<file path="config.mk">
export PLATFORM = asap7
export DESIGN_NAME = adc_avg_filter
export DESIGN_NICKNAME = d
export VERILOG_FILES = /design/src/rtl/adc_pkg.sv /design/src/rtl/adc_avg_lane.sv /design/src/rtl/adc_avg_filter.sv
export SDC_FILE = /design/constraint.sdc
export NUM_CORES = 1
export LEC_CHECK = 0
export ABC_AREA = 0
export ABC_CLOCK_PERIOD_IN_PS = 1130
export BUFFER_PORTS_ARGS = -buffer_cell BUFx2_ASAP7_75t_R
export CORE_MARGIN = 2
export CORE_UTILIZATION = 55
export CORNER = TC
export DETAILED_ROUTE_END_ITERATION = 10
export GPL_TIMING_DRIVEN = 0
export HOLD_SLACK_MARGIN = 5.0
export PLACE_DENSITY = 0.77
export SLEW_MARGIN = 20
export SYNTH_ARGS = -nofsm -noshare
export SYNTH_HDL_FRONTEND = slang
export SYNTH_SLANG_ARGS = --single-unit
export TNS_END_PERCENT = 30
</file>
<file path="constraint.sdc">
# times in ps, capacitances in fF
create_clock -name clk -period 1130 [get_ports clk]
set_input_delay 0 -clock clk [delete_from_list [all_inputs] [get_ports clk]]
set_output_delay 0 -clock clk [all_outputs]
set_load 1 [all_outputs]
</file>
<file path="src/rtl/adc_pkg.sv">
// Shared definitions for the dual-channel SPI ADC front end and its downstream stages.
// The sample-pair type is common to the ADC interface stage and the averaging filter.
package adc_pkg;

    localparam int ADC_DATA_W   = 12;
    localparam int AVG_LOG2_MAX = 8;

    typedef struct packed {
        logic [ADC_DATA_W-1:0] ch1;
        logic [ADC_DATA_W-1:0] ch0;
    } adc_pair_t;

    // Half an LSB of the averaged result, so the shift rounds half-up instead of truncating.
    function automatic int round_term(input int log2_avg);
        return (log2_avg == 0) ? 0 : (1 << (log2_avg - 1));
    endfunction

endpackage

</file>
<file path="src/rtl/adc_avg_lane.sv">
// One channel of the boxcar averager: accumulator plus rounded divide-by-window.
// Window counting and output handshake live in the parent; this lane only adds and clears.
module adc_avg_lane
    import adc_pkg::*;
#(
    parameter int DATA_W   = ADC_DATA_W,
    parameter int LOG2_AVG = 4
) (
    input  logic              clk,
    input  logic              rst,
    input  logic              clr,
    input  logic              add,
    input  logic [DATA_W-1:0] sample,
    output logic [DATA_W-1:0] avg
);

    localparam int ACC_W = DATA_W + LOG2_AVG;
    localparam int SUM_W = ACC_W + 1;
    localparam logic [SUM_W-1:0] RND = SUM_W'(round_term(LOG2_AVG));

    logic [ACC_W-1:0] acc;
    logic [SUM_W-1:0] sum;
    logic [SUM_W-1:0] rounded;

    // avg is only meaningful on the completing strobe: it includes the sample arriving now.
    always_comb begin
        sum     = {1'b0, acc} + SUM_W'(sample);
        rounded = sum + RND;
        avg     = DATA_W'(rounded >> LOG2_AVG);
    end

    always_ff @(posedge clk) begin
        if (rst) begin
            acc <= '0;
        end else if (clr) begin
            acc <= '0;
        end else if (add) begin
            acc <= ACC_W'(sum);
        end
    end

endmodule

</file>
<file path="src/rtl/adc_avg_filter.sv">
// Dual-channel boxcar averaging filter with a one-entry valid/ready output register
// and a sticky overrun flag plus saturating count of averages lost to backpressure.
module adc_avg_filter
    import adc_pkg::*;
#(
    parameter int DATA_W   = ADC_DATA_W,
    parameter int LOG2_AVG = 4,
    parameter int DROP_W   = 8
) (
    input  logic              clk,
    input  logic              rst,
    input  logic              en_i,
    input  logic              sample_valid_i,
    input  logic [DATA_W-1:0] sample0_i,
    input  logic [DATA_W-1:0] sample1_i,
    output logic              avg_valid_o,
    input  logic              avg_ready_i,
    output logic [DATA_W-1:0] avg0_o,
    output logic [DATA_W-1:0] avg1_o,
    output logic              overrun_o,
    input  logic              clr_overrun_i,
    output logic [DROP_W-1:0] drop_cnt_o
);

    localparam int WIN   = 1 << LOG2_AVG;
    localparam int CNT_W = (LOG2_AVG > 0) ? LOG2_AVG : 1;

    logic [CNT_W-1:0]  cnt;
    logic              add;
    logic              complete;
    logic              win_clr;
    logic              accept;
    logic              can_load;
    logic              load;
    logic              drop;
    logic [DATA_W-1:0] lane_avg0;
    logic [DATA_W-1:0] lane_avg1;

    // The counter never reaches WIN; the strobe seen at WIN-1 closes the window.
    always_comb begin
        add      = en_i & sample_valid_i;
        complete = add & (cnt == CNT_W'(WIN - 1));
        win_clr  = ~en_i | complete;
        accept   = avg_valid_o & avg_ready_i;
        can_load = ~avg_valid_o | avg_ready_i;
        load     = complete & can_load;
        drop     = complete & ~can_load;
    end

    adc_avg_lane #(
        .DATA_W   (DATA_W),
        .LOG2_AVG (LOG2_AVG)
    ) u_lane0 (
        .clk    (clk),
        .rst    (rst),
        .clr    (win_clr),
        .add    (add),
        .sample (sample0_i),
        .avg    (lane_avg0)
    );

    adc_avg_lane #(
        .DATA_W   (DATA_W),
        .LOG2_AVG (LOG2_AVG)
    ) u_lane1 (
        .clk    (clk),
        .rst    (rst),
        .clr    (win_clr),
        .add    (add),
        .sample (sample1_i),
        .avg    (lane_avg1)
    );

    always_ff @(posedge clk) begin
        if (rst) begin
            cnt <= '0;
        end else if (win_clr) begin
            cnt <= '0;
        end else if (add) begin
            cnt <= cnt + CNT_W'(1);
        end
    end

    // A transfer on the completion cycle frees the slot for the new average.
    always_ff @(posedge clk) begin
        if (rst) begin
            avg_valid_o <= 1'b0;
            avg0_o      <= '0;
            avg1_o      <= '0;
        end else if (load) begin
            avg_valid_o <= 1'b1;
            avg0_o      <= lane_avg0;
            avg1_o      <= lane_avg1;
        end else if (accept) begin
            avg_valid_o <= 1'b0;
        end
    end

    // A drop coinciding with a clear restarts the count at one.
    always_ff @(posedge clk) begin
        if (rst) begin
            overrun_o  <= 1'b0;
            drop_cnt_o <= '0;
        end else if (drop) begin
            overrun_o <= 1'b1;
            if (clr_overrun_i) begin
                drop_cnt_o <= DROP_W'(1);
            end else if (!(&drop_cnt_o)) begin
                drop_cnt_o <= drop_cnt_o + DROP_W'(1);
            end
        end else if (clr_overrun_i) begin
            overrun_o  <= 1'b0;
            drop_cnt_o <= '0;
        end
    end

endmodule

</file>
==> impl_metrics.tcl, run 1 <==
set metrics [dict create \
    status "completed" \
    initial_core_util_pct 57.4 \
    crit_path_end_kind "register" \
    fp.dieH_um 15.8 \
    syn_inst 607 \
    critical-path-top-delay-family "simple AND/OR/NAND/NOR gates" \
    r2r_cells 12 \
    wl_m3_um 762 \
    syn_avg_cell_area_sq_um 0.125 \
    finalMaxSlewViolations 0 \
    p_switching_w 0.0000483 \
    cts_setup_buffers 0 \
    min_period_ps 488 \
    totalWireLength_um 1510 \
    route.m4.wl_um 108 \
    h-tree-depth 3 \
    layout-drive-gt1-share_pct 47.5 \
    grt_overflow 0 \
    worst-setup-path-type "reg2reg" \
    clockBufferDepth 2 \
    nNetsFinal 736 \
    drtAntennaViolNets 0 \
    syn_area_sq_um 76.0 \
    dieArea_sq_um 248 \
    slowest_delay_ps 58 \
    first_pass_iters 4 \
    crit_start "u_lane0.acc[0]" \
    cap_violations 0 \
    hp-class "in2reg" \
    ys_async_sr_fraction_pct 0 \
    ios 64 \
    num_rows 42 \
    internal-power_w 0.000128 \
    die_width_um 15.8 \
    ys_types 45 \
    wire_per_inst_um 1.91 \
    grt.total_usage_pct 7.52 \
    place_congestion 0.556 \
    critPathSlowestCell "OR4x2" \
    clock.fmax_ghz 2.05 \
    switching_share_pct 27.3 \
    vias_per_cell 6.96 \
    power_density_nw_per_um2 2040 \
    dr_total_vias 5522 \
    grt_pass1_wl_um 2460 \
    syn_nets 639 \
    yosysWarnings 1 \
    root_buffer "BUFx4" \
    cp_data_required_time_ps 1192 \
    period_share_pct 43.2 \
    cts_sinks 70 \
    port_buffers 62 \
    fin_setup_tns_ps 0 \
    insertion_delay_ps 65 \
    drc 0 \
    clk_pin_slew_ps 22 \
    synth-seq-cells 70 \
    grt_pass1_vias 5296 \
    p_seq_share_pct 42.7 \
    cp-endpoint "avg0_o[11]" \
    dp_hpwl_um 1180 \
    rsz0062_at_grt "no" \
    power_frac_clock_pct 34.7 \
    area_growth_pct 14.3 \
    ctsResizeCount 0 \
    r2r_slack_ps 642 \
    maxSlewHeadroom_pct 77.3 \
    placeableCoreArea_sq_um 132 \
    cp-start-kind "register" \
    r2r_end "avg0_o[11]" \
    crit_arrival_ps 550 \
    skew_ps 4.66 \
    numCtsBuffers 9 \
    hold_viol 0 \
    cp_cell_sequence "INVx1, AND2x2, FAx1, INVx1, OA211x2, NOR3x1, XOR2x2, OR4x2, OR4x2, OR3x1, OR4x1, OA211x2" \
    worstMarginPinSlew_ps 72.8 \
    wl_m2_um 598 \
    cts_tree "built" \
    worst-path-buf-inv 2 \
    drt_iter0_markers 136 \
    grt_max_degree 13 \
    fillers 742 \
    synth_top_flop_cell "DFFHQNx1" \
    regToRegStartpoint "u_lane0.acc[0]" \
    seq_area_frac_synth_pct 26.9 \
    setup_violations 0 \
    antenna_cells 0 \
    power.leakage_nw 80.5 \
    crit_fanout 5 \
    cp.depth 12 \
    fin_util_pct 65.7 \
    pwr-share-comb_pct 22.6 \
    ir_drop_mv 0.812 \
]
==> power by group through the flow <==
stage                     Sequential [W]  Combinational (W)  Clock [W]
final                          0.0000755          0.0000399  0.0000614
after detailed placement       0.0000786          0.0000387          0
after floorplan                0.0000784          0.0000324          0
after global routing           0.0000755          0.0000417  0.0000648
after CTS                      0.0000755          0.0000398  0.0000621
after global placement         0.0000786          0.0000382          0
==> worst min-delay path by stage <==
stage / start / end / slack (ps) / cells after the start
final: sample0_i[0] / u_lane0.acc[0] / 7 / 5
after global routing: sample0_i[0] / u_lane0.acc[0] / 6 / 5
after CTS: sample1_i[1] / u_lane1.acc[1] / 5 / 4
after detailed placement: avg_ready_i / avg_valid_o / 35 / 3
after global placement: clr_overrun_i / drop_cnt_o[0] / 34 / 3
after floorplan: clr_overrun_i / drop_cnt_o[0] / 7 / 2
==> Yosys cell counts (6+ instances only) <==
| master | n | area (sq um) |
|---|---|---|
| AO22x1 | 7 | 0.919 |
| DFFHQNx1 | 70 | 20.4 |
| BUFx2 | 18 | 1.31 |
| MAJx2 | 9 | 1.18 |
| AO21x1 | 32 | 2.80 |
| OA211x2 | 55 | 6.42 |
| AND2x2 | 28 | 2.45 |
| XOR2x2 | 16 | 2.57 |
| NOR2x1 | 20 | 1.75 |
| INVx1 | 81 | 3.54 |
| AOI211x1 | 8 | 1.40 |
| NAND2x1 | 56 | 4.90 |
| OAI21x1 | 11 | 1.28 |
| OR2x2 | 22 | 1.92 |
| OR3x1 | 21 | 1.84 |
| XNOR2x2 | 46 | 7.38 |
| OA21x2 | 19 | 1.94 |
| NOR3x1 | 9 | 1.44 |
| AND3x1 | 17 | 1.49 |
| AOI21x1 | 6 | 0.700 |
==> through the flow <==
stage                     area [sq um]  cells  total power [W]  hold WS, ps  setup WS [ps]
after floorplan                   76.0    607         0.000111         6.78            669
after global placement            82.9    753         0.000117         34.2            649
after detailed placement          82.9    753         0.000117         35.1            648
after CTS                         86.8    792         0.000177         5.07            644
after global routing              86.9    793         0.000182         5.57            628
final                             86.9    793         0.000177         7.11            642
==> area by class of cell <==
| type | instances | area [sq um] | share of cell area (%) |
|---|---|---|---|
| repair buffers | 86 | 6.27 | 7.22 |
| clock buffers | 14 | 1.95 | 2.25 |
| multi-input cells | 434 | 50.2 | 57.8 |
| plain buffers | 20 | 1.72 | 1.98 |
| flip-flops and latches | 70 | 20.4 | 23.5 |
| well taps | 84 | 2.45 | 2.82 |
| clock inverters | 2 | 0.204 | 0.235 |
| inverters | 83 | 3.66 | 4.21 |
==> logic make-up after synthesis <==
group / count (synthesis) / synth area share [%]
adders and majority gates: 11 / 2.09
buffers and inverters: 103 / 7.08
AOI/OAI and AO/OA: 159 / 25.1
and+or+nand+nor: 199 / 25.1
xor gates and xnor gates: 65 / 13.8
DFF: 70 / 26.9
==> worst register-to-register path: cells and delay by family (launching register included) <==
kind                       cells  stage delay (ps)
and+or+nand+nor                6              246
AOI/OAI and AO/OA              2               82
DFF                            1               57
buffers and inverters          2               44
xor gates and xnor gates       1               32
adders and majority gates      1               25
==> flip-flops by register name, indices dropped and copies added (netlist names) <==
register     cells
u_lane1.acc     16
overrun_o        1
avg1_o          12
avg0_o          12
cnt              4
drop_cnt_o       8
u_lane0.acc     16
avg_valid_o      1
==> cell usage in the layout, fill, tap and decap left out, types with 2 or more instances in the layout <==
cell type	n
OAI21x1	11
OAI22x1	2
AND5x1	4
BUFx4	9
XOR2x2	16
AND3x1	17
AO21x1	32
MAJx2	9
OR4x1	5
INVx1	81
NOR2x1	20
NOR3x1	9
NAND3x1	4
OA21x2	19
AOI211x1	8
NAND2x1	56
BUFx10	2
BUFx2	105
AO32x1	5
DFFHQNx1	70
OA221x2	3
AOI21x1	6
OA211x2	55
OR2x2	22
XNOR2x1	3
AND4x1	4
INVx2	2
FAx1	2
AND2x2	28
XNOR2x2	46
AO31x2	2
AOI22x1	3
AO22x1	7
INVx5	2
OA31x2	3
OR3x1	21
OR4x2	3
==> layer usage <==
metal | global-route usage (%) | part of all wire [%]
M7 | 0 | 0
M3 | 15.8 | 50
M6 | 0 | 0
M4 | 2.53 | 7.1
M2 | 16.2 | 40
M5 | 1.81 | 2.8
==> what timing repair did <==
action,4_1_cts,5_1_grt
endpoints found under the setup margin,0,0
hold buffers,23,1
hold endpoints to repair,24,1
(Power assumes the default switching activity.)
==> run 2: changes to the inputs <==
ABC_CLOCK_PERIOD_IN_PS = 490   (was 1130)
clock period = 490 ps   (was 1130 ps; I/O delays follow)
==> run 2 against run 1 <==
Effect of this change:
- sequential share of layout area hardly changed
- via count rose by 0.47%
- highest routed layer unchanged
- flip-flop and latch count unchanged
- cell count rose by 0.13%
- worst hold slack improved by 0.18 ps
- count of clock-buffer cells in the layout unchanged
- non-clock buffer count rose by 1
- cell area rose by 0.12%
==> impl_metrics.tcl, run 2 (synthesized netlist as in run 1, its figures left out) <==
set metrics [dict create \
    grt_max_degree 13 \
    finalMaxSlewViolations 0 \
    cp_data_required_time_ps 552 \
    grt_overflow 0 \
    grt.total_usage_pct 7.52 \
    fp.dieH_um 15.8 \
    drc 0 \
    reg_top3 "u_lane0.acc (16), u_lane1.acc (16)" \
    skew_ps 4.73 \
    clk_pin_slew_ps 22 \
    h-tree-depth 3 \
    fin_util_pct 65.7 \
    dp_hpwl_um 1180 \
    placeableCoreArea_sq_um 132 \
    min_period_ps 475 \
    drt_iter0_markers 153 \
    root_buffer "BUFx4" \
    initial_core_util_pct 57.4 \
    grt_pass1_vias 5296 \
    nNetsFinal 737 \
    power.leakage_nw 80.7 \
    port_buffers 62 \
    preCtsSetupSlack_ps 7.70 \
    setup_violations 0 \
    numCtsBuffers 9 \
    cap_violations 0 \
    final_common_cell "BUFx2" \
    layout_common_cells "BUFx2 (105), INVx1 (80), DFFHQNx1 (70)" \
    layoutNonFillerInstCount 794 \
    layout-drive-gt1-share_pct 47.7 \
    cp-start-kind "register" \
    vias_per_cell 6.99 \
    clockBufferDepth 2 \
    worst_slack_ps 15.0 \
    area_growth_pct 14.5 \
    cts_sinks 70 \
    dieArea_sq_um 248 \
    hp-class "in2reg" \
    dp.cells 753 \
    clock.fmax_ghz 2.11 \
    antenna_cells 0 \
    period_share_pct 96.9 \
    place_congestion 0.556 \
    hold_viol 0 \
    die_width_um 15.8 \
    fin_setup_tns_ps 0 \
    wire_per_inst_um 1.91 \
    power_density_nw_per_um2 4690 \
    crit_path_end_kind "register" \
    first_pass_iters 4 \
    dr_total_vias 5548 \
    status "completed" \
    worst-setup-path-type "reg2reg" \
    worstMarginPinSlew_ps 72.9 \
    drtAntennaViolNets 0 \
    insertion_delay_ps 65 \
    r2r_slack_ps 15 \
    totalWireLength_um 1510 \
    crit_fanout 5 \
    ios 64 \
    num_rows 42 \
    maxSlewHeadroom_pct 77.2 \
    cts_tree "built" \
    ir_drop_mv 1.87 \
    rsz0062_at_grt "no" \
    fillers 742 \
    grt_pass1_wl_um 2460 \
    crit_arrival_ps 537 \
]
==> run 2: area by class of cell <==
cell class / instances / area, sq um / area share [%]
clock inverters: 2 / 0.204 / 0.235
plain buffers: 20 / 1.72 / 1.98
flip-flops and latches: 70 / 20.4 / 23.5
inverters: 83 / 3.67 / 4.23
multi-input cells: 434 / 50.2 / 57.7
repair buffers: 87 / 6.36 / 7.31
clock buffers: 14 / 1.95 / 2.25
well taps: 84 / 2.45 / 2.82
==> run 2: worst paths after layout <==
check	from	cells after the start	end
worst max-delay path	u_lane0.acc[0]	12	avg0_o[11]
worst min-delay path	sample0_i[0]	5	u_lane0.acc[0]
worst max register to register	u_lane0.acc[0]	12	avg0_o[11]
worst min register to register	overrun_o	1	overrun_o
==> run 2: metrics by stage <==
| stage | area [sq um] | total power, W | hold slack, ps |
|---|---|---|---|
| floorplan | 76.0 | 0.000255 | 6.78 |
| global placement | 82.9 | 0.000269 | 34.2 |
| detailed placement | 82.9 | 0.000270 | 35.1 |
| CTS | 86.8 | 0.000409 | 5.07 |
| global route | 87.0 | 0.000420 | 5.57 |
| finish | 87.0 | 0.000408 | 7.29 |
==> run 2: metal layers <==
metal  vias up  wire length, um  global-route usage, %
M7           -                0                      0
M6           0                0                      0
M5           0               43                   1.81
M4          53              107                   2.53
M3         240              761                   15.8
M2        2981              601                   16.2
M1        2274                -                      -
==> run 2: what timing repair did <==
| action | in CTS | in global routing |
|---|---|---|
| hold buffers | 23 | 1 |
| setup endpoints to repair | 0 | 4 |
| hold endpoints to repair | 24 | 1 |
| resized for setup | 0 | 1 |
| setup buffers | 0 | 1 |
==> run 2: where the power goes <==
| part | total (W) | switching (W) | internal [W] |
|---|---|---|---|
| sequential | 0.000174 | 0.00000288 | 0.000171 |
| combinational | 0.0000919 | 0.0000452 | 0.0000466 |
| clock | 0.000142 | 0.0000632 | 0.0000784 |
==> run 2: critical path, cell delays in order (launching register included) <==
cell and delay [ps]:
DFFHQNx1 60, INVx2 17, AND2x2 25, FAx1 25, INVx1 21, OA211x2 47
NOR3x1 25, XOR2x2 32, OR4x2 52, OR4x2 59, OR3x1 37, OR4x1 36
OA211x2 35
==> run 3: changes to the inputs <==
CORE_UTILIZATION = 35   (was 55)
PLACE_DENSITY = unset   (was 0.77)
==> run 3 against run 2 <==
Effect of this change:
- cell count is 2.9% higher
- power is 2.7% lower
- first-iteration DRC count is 41% lower
- count of clock-buffer cells in the layout is 1 higher
- critical endpoint unchanged
==> impl_metrics.tcl, run 3 (synthesized netlist as in run 1, its figures left out) <==
set metrics [dict create \
    numCtsBuffers 9 \
    ios 64 \
    crit_path_end_kind "register" \
    cts_tree "built" \
    totalWireLength_um 1620 \
    grt.total_usage_pct 5.63 \
    clock.fmax_ghz 2.10 \
    port_buffers 62 \
    p_switching_w 0.000110 \
    internal-power_w 0.000286 \
    grt_overflow 0 \
    antenna_cells 0 \
    final_common_cell "BUFx2" \
    root_buffer "BUFx4" \
    regToRegStartpoint "u_lane0.acc[0]" \
    drc 0 \
    layoutNonFillerInstCount 817 \
    grt_pass1_wl_um 2580 \
    multi_input_area_sq_um 50.2 \
    pwr-share-comb_pct 23.2 \
    min_period_ps 476 \
    holdPathEnd "u_lane0.acc[0]" \
    fin_setup_tns_ps 0 \
    ir_drop_mv 1.60 \
    layout-drive-gt1-share_pct 47.8 \
    first_pass_iters 4 \
    cap_violations 0 \
    clk_pin_slew_ps 21 \
    dp_hpwl_um 1270 \
    clockBufferDepth 2 \
    r2r_cells 12 \
    drt_iter0_markers 91 \
    maxSlewHeadroom_pct 77.1 \
    grt_max_degree 12 \
    reg_top3 "u_lane0.acc (16), u_lane1.acc (16)" \
    h-tree-depth 3 \
    r2r_slack_ps 14 \
    dr_total_vias 5567 \
    finalMaxSlewViolations 0 \
    switching_share_pct 27.7 \
    area_growth_pct 15.1 \
    worstHoldStart "sample0_i[0]" \
    layout_common_cells "BUFx2 (105), INVx1 (80), DFFHQNx1 (70)" \
    insertion_delay_ps 65 \
    cp_data_required_time_ps 550 \
    crit_arrival_ps 537 \
    skew_ps 4.70 \
    initial_core_util_pct 36.3 \
    num_rows 53 \
    hp-class "in2reg" \
    wire_per_inst_um 1.98 \
    nNetsFinal 738 \
    setup_violations 0 \
    cp-start-kind "register" \
    power_w 0.000396 \
    placeableCoreArea_sq_um 209 \
    grt_pass1_vias 5260 \
    preCtsSetupSlack_ps 4.86 \
    dp.cells 775 \
    worst_slack_ps 13.7 \
    fp.dieH_um 18.7 \
    p_seq_share_pct 43.9 \
    crit_fanout 5 \
    status "completed" \
    seqCellArea_sq_um 20.4 \
    worstMarginPinSlew_ps 73.4 \
    power.leakage_nw 80.5 \
    critPathSlowestCell "DFFHQNx1" \
    die_width_um 18.7 \
    dieArea_sq_um 351 \
    power_density_nw_per_um2 4530 \
    power_frac_clock_pct 32.9 \
    period_share_pct 97.2 \
    cp_cell_sequence "INVx2, AND2x2, FAx1, INVx1, OA211x2, NOR3x1, XOR2x2, OR4x2, OR4x2, OR3x1, OR4x1, OA211x2" \
    drtAntennaViolNets 0 \
    hold_viol 0 \
    r2r_end "avg0_o[11]" \
    fillers 1047 \
    slowest_delay_ps 59 \
    rsz0062_at_grt "no" \
    worst-setup-path-type "reg2reg" \
    vias_per_cell 6.81 \
    cts_sinks 70 \
    hold_depth 5 \
    place_congestion 0.563 \
]
==> run 3: routing by layer <==
metal,vias up,track usage [%],routed length (um)
M6,0,0,0
M1,2275,-,-
M3,218,11.1,762
M4,42,2.10,121
M2,3032,12.9,689
M5,0,1.35,45
M7,-,0,0
==> run 3: worst max-delay path: cells and delay by family, from the launching register on <==
family | cells | cell delay, ps
compound gates | 2 | 82
simple gates | 6 | 234
flops | 1 | 59
buf+inv | 2 | 39
xor+xnor | 1 | 32
fa+ha+maj | 1 | 25
==> run 3: worst max-delay path by stage <==
stage / from / endpoint / slack [ps] / depth (start not counted)
2_1_floorplan: u_lane0.acc[0] / avg0_o[11] / 29 / 12
3_3_place_gp: u_lane0.acc[0] / avg0_o[11] / 8 / 12
3_5_place_dp: u_lane0.acc[0] / avg0_o[11] / 5 / 12
4_1_cts: u_lane0.acc[0] / avg0_o[11] / 1 / 12
5_1_grt: u_lane0.acc[0] / avg0_o[11] / 0.5 / 12
6_report: u_lane0.acc[0] / avg0_o[11] / 14 / 12
==> run 3: power by group through the flow <==
stage / clock network [W] / registers (W) / logic, W
after CTS: 0.000132 / 0.000174 / 0.0000923
after global placement: 0 / 0.000181 / 0.0000888
after floorplan: 0 / 0.000181 / 0.0000746
after detailed placement: 0 / 0.000181 / 0.0000896
final: 0.000130 / 0.000174 / 0.0000921
after global routing: 0.000137 / 0.000174 / 0.0000963
==> run 3: metrics by stage <==
step | instance area [sq um] | util, % | hold WS, ps
6_report | 87.4 | 41.8 | 7.94
5_1_grt | 87.4 | 41.8 | 5.13
4_1_cts | 87.2 | 41.7 | 6.33
3_5_place_dp | 83.6 | 39.9 | 35.3
3_3_place_gp | 83.6 | 39.9 | 34.5
2_1_floorplan | 76.0 | - | 6.78
==> run 3: area by class of cell <==
class	count	share of cell area (%)
well taps	106	3.54
flip-flops and latches	70	23.3
multi-input cells	434	57.4
clock buffers	15	2.10
repair buffers	88	7.37
plain buffers	20	1.97
inverters	83	4.20
clock inverters	1	0.0834
==> run 3: repair_timing <==
item / in CTS / in global routing
endpoints found under the hold margin: 25 / 0
setup buffers: 0 / 2
resized for setup: 0 / 1
hold buffers: 24 / 0
endpoints found under the setup margin: 0 / 3
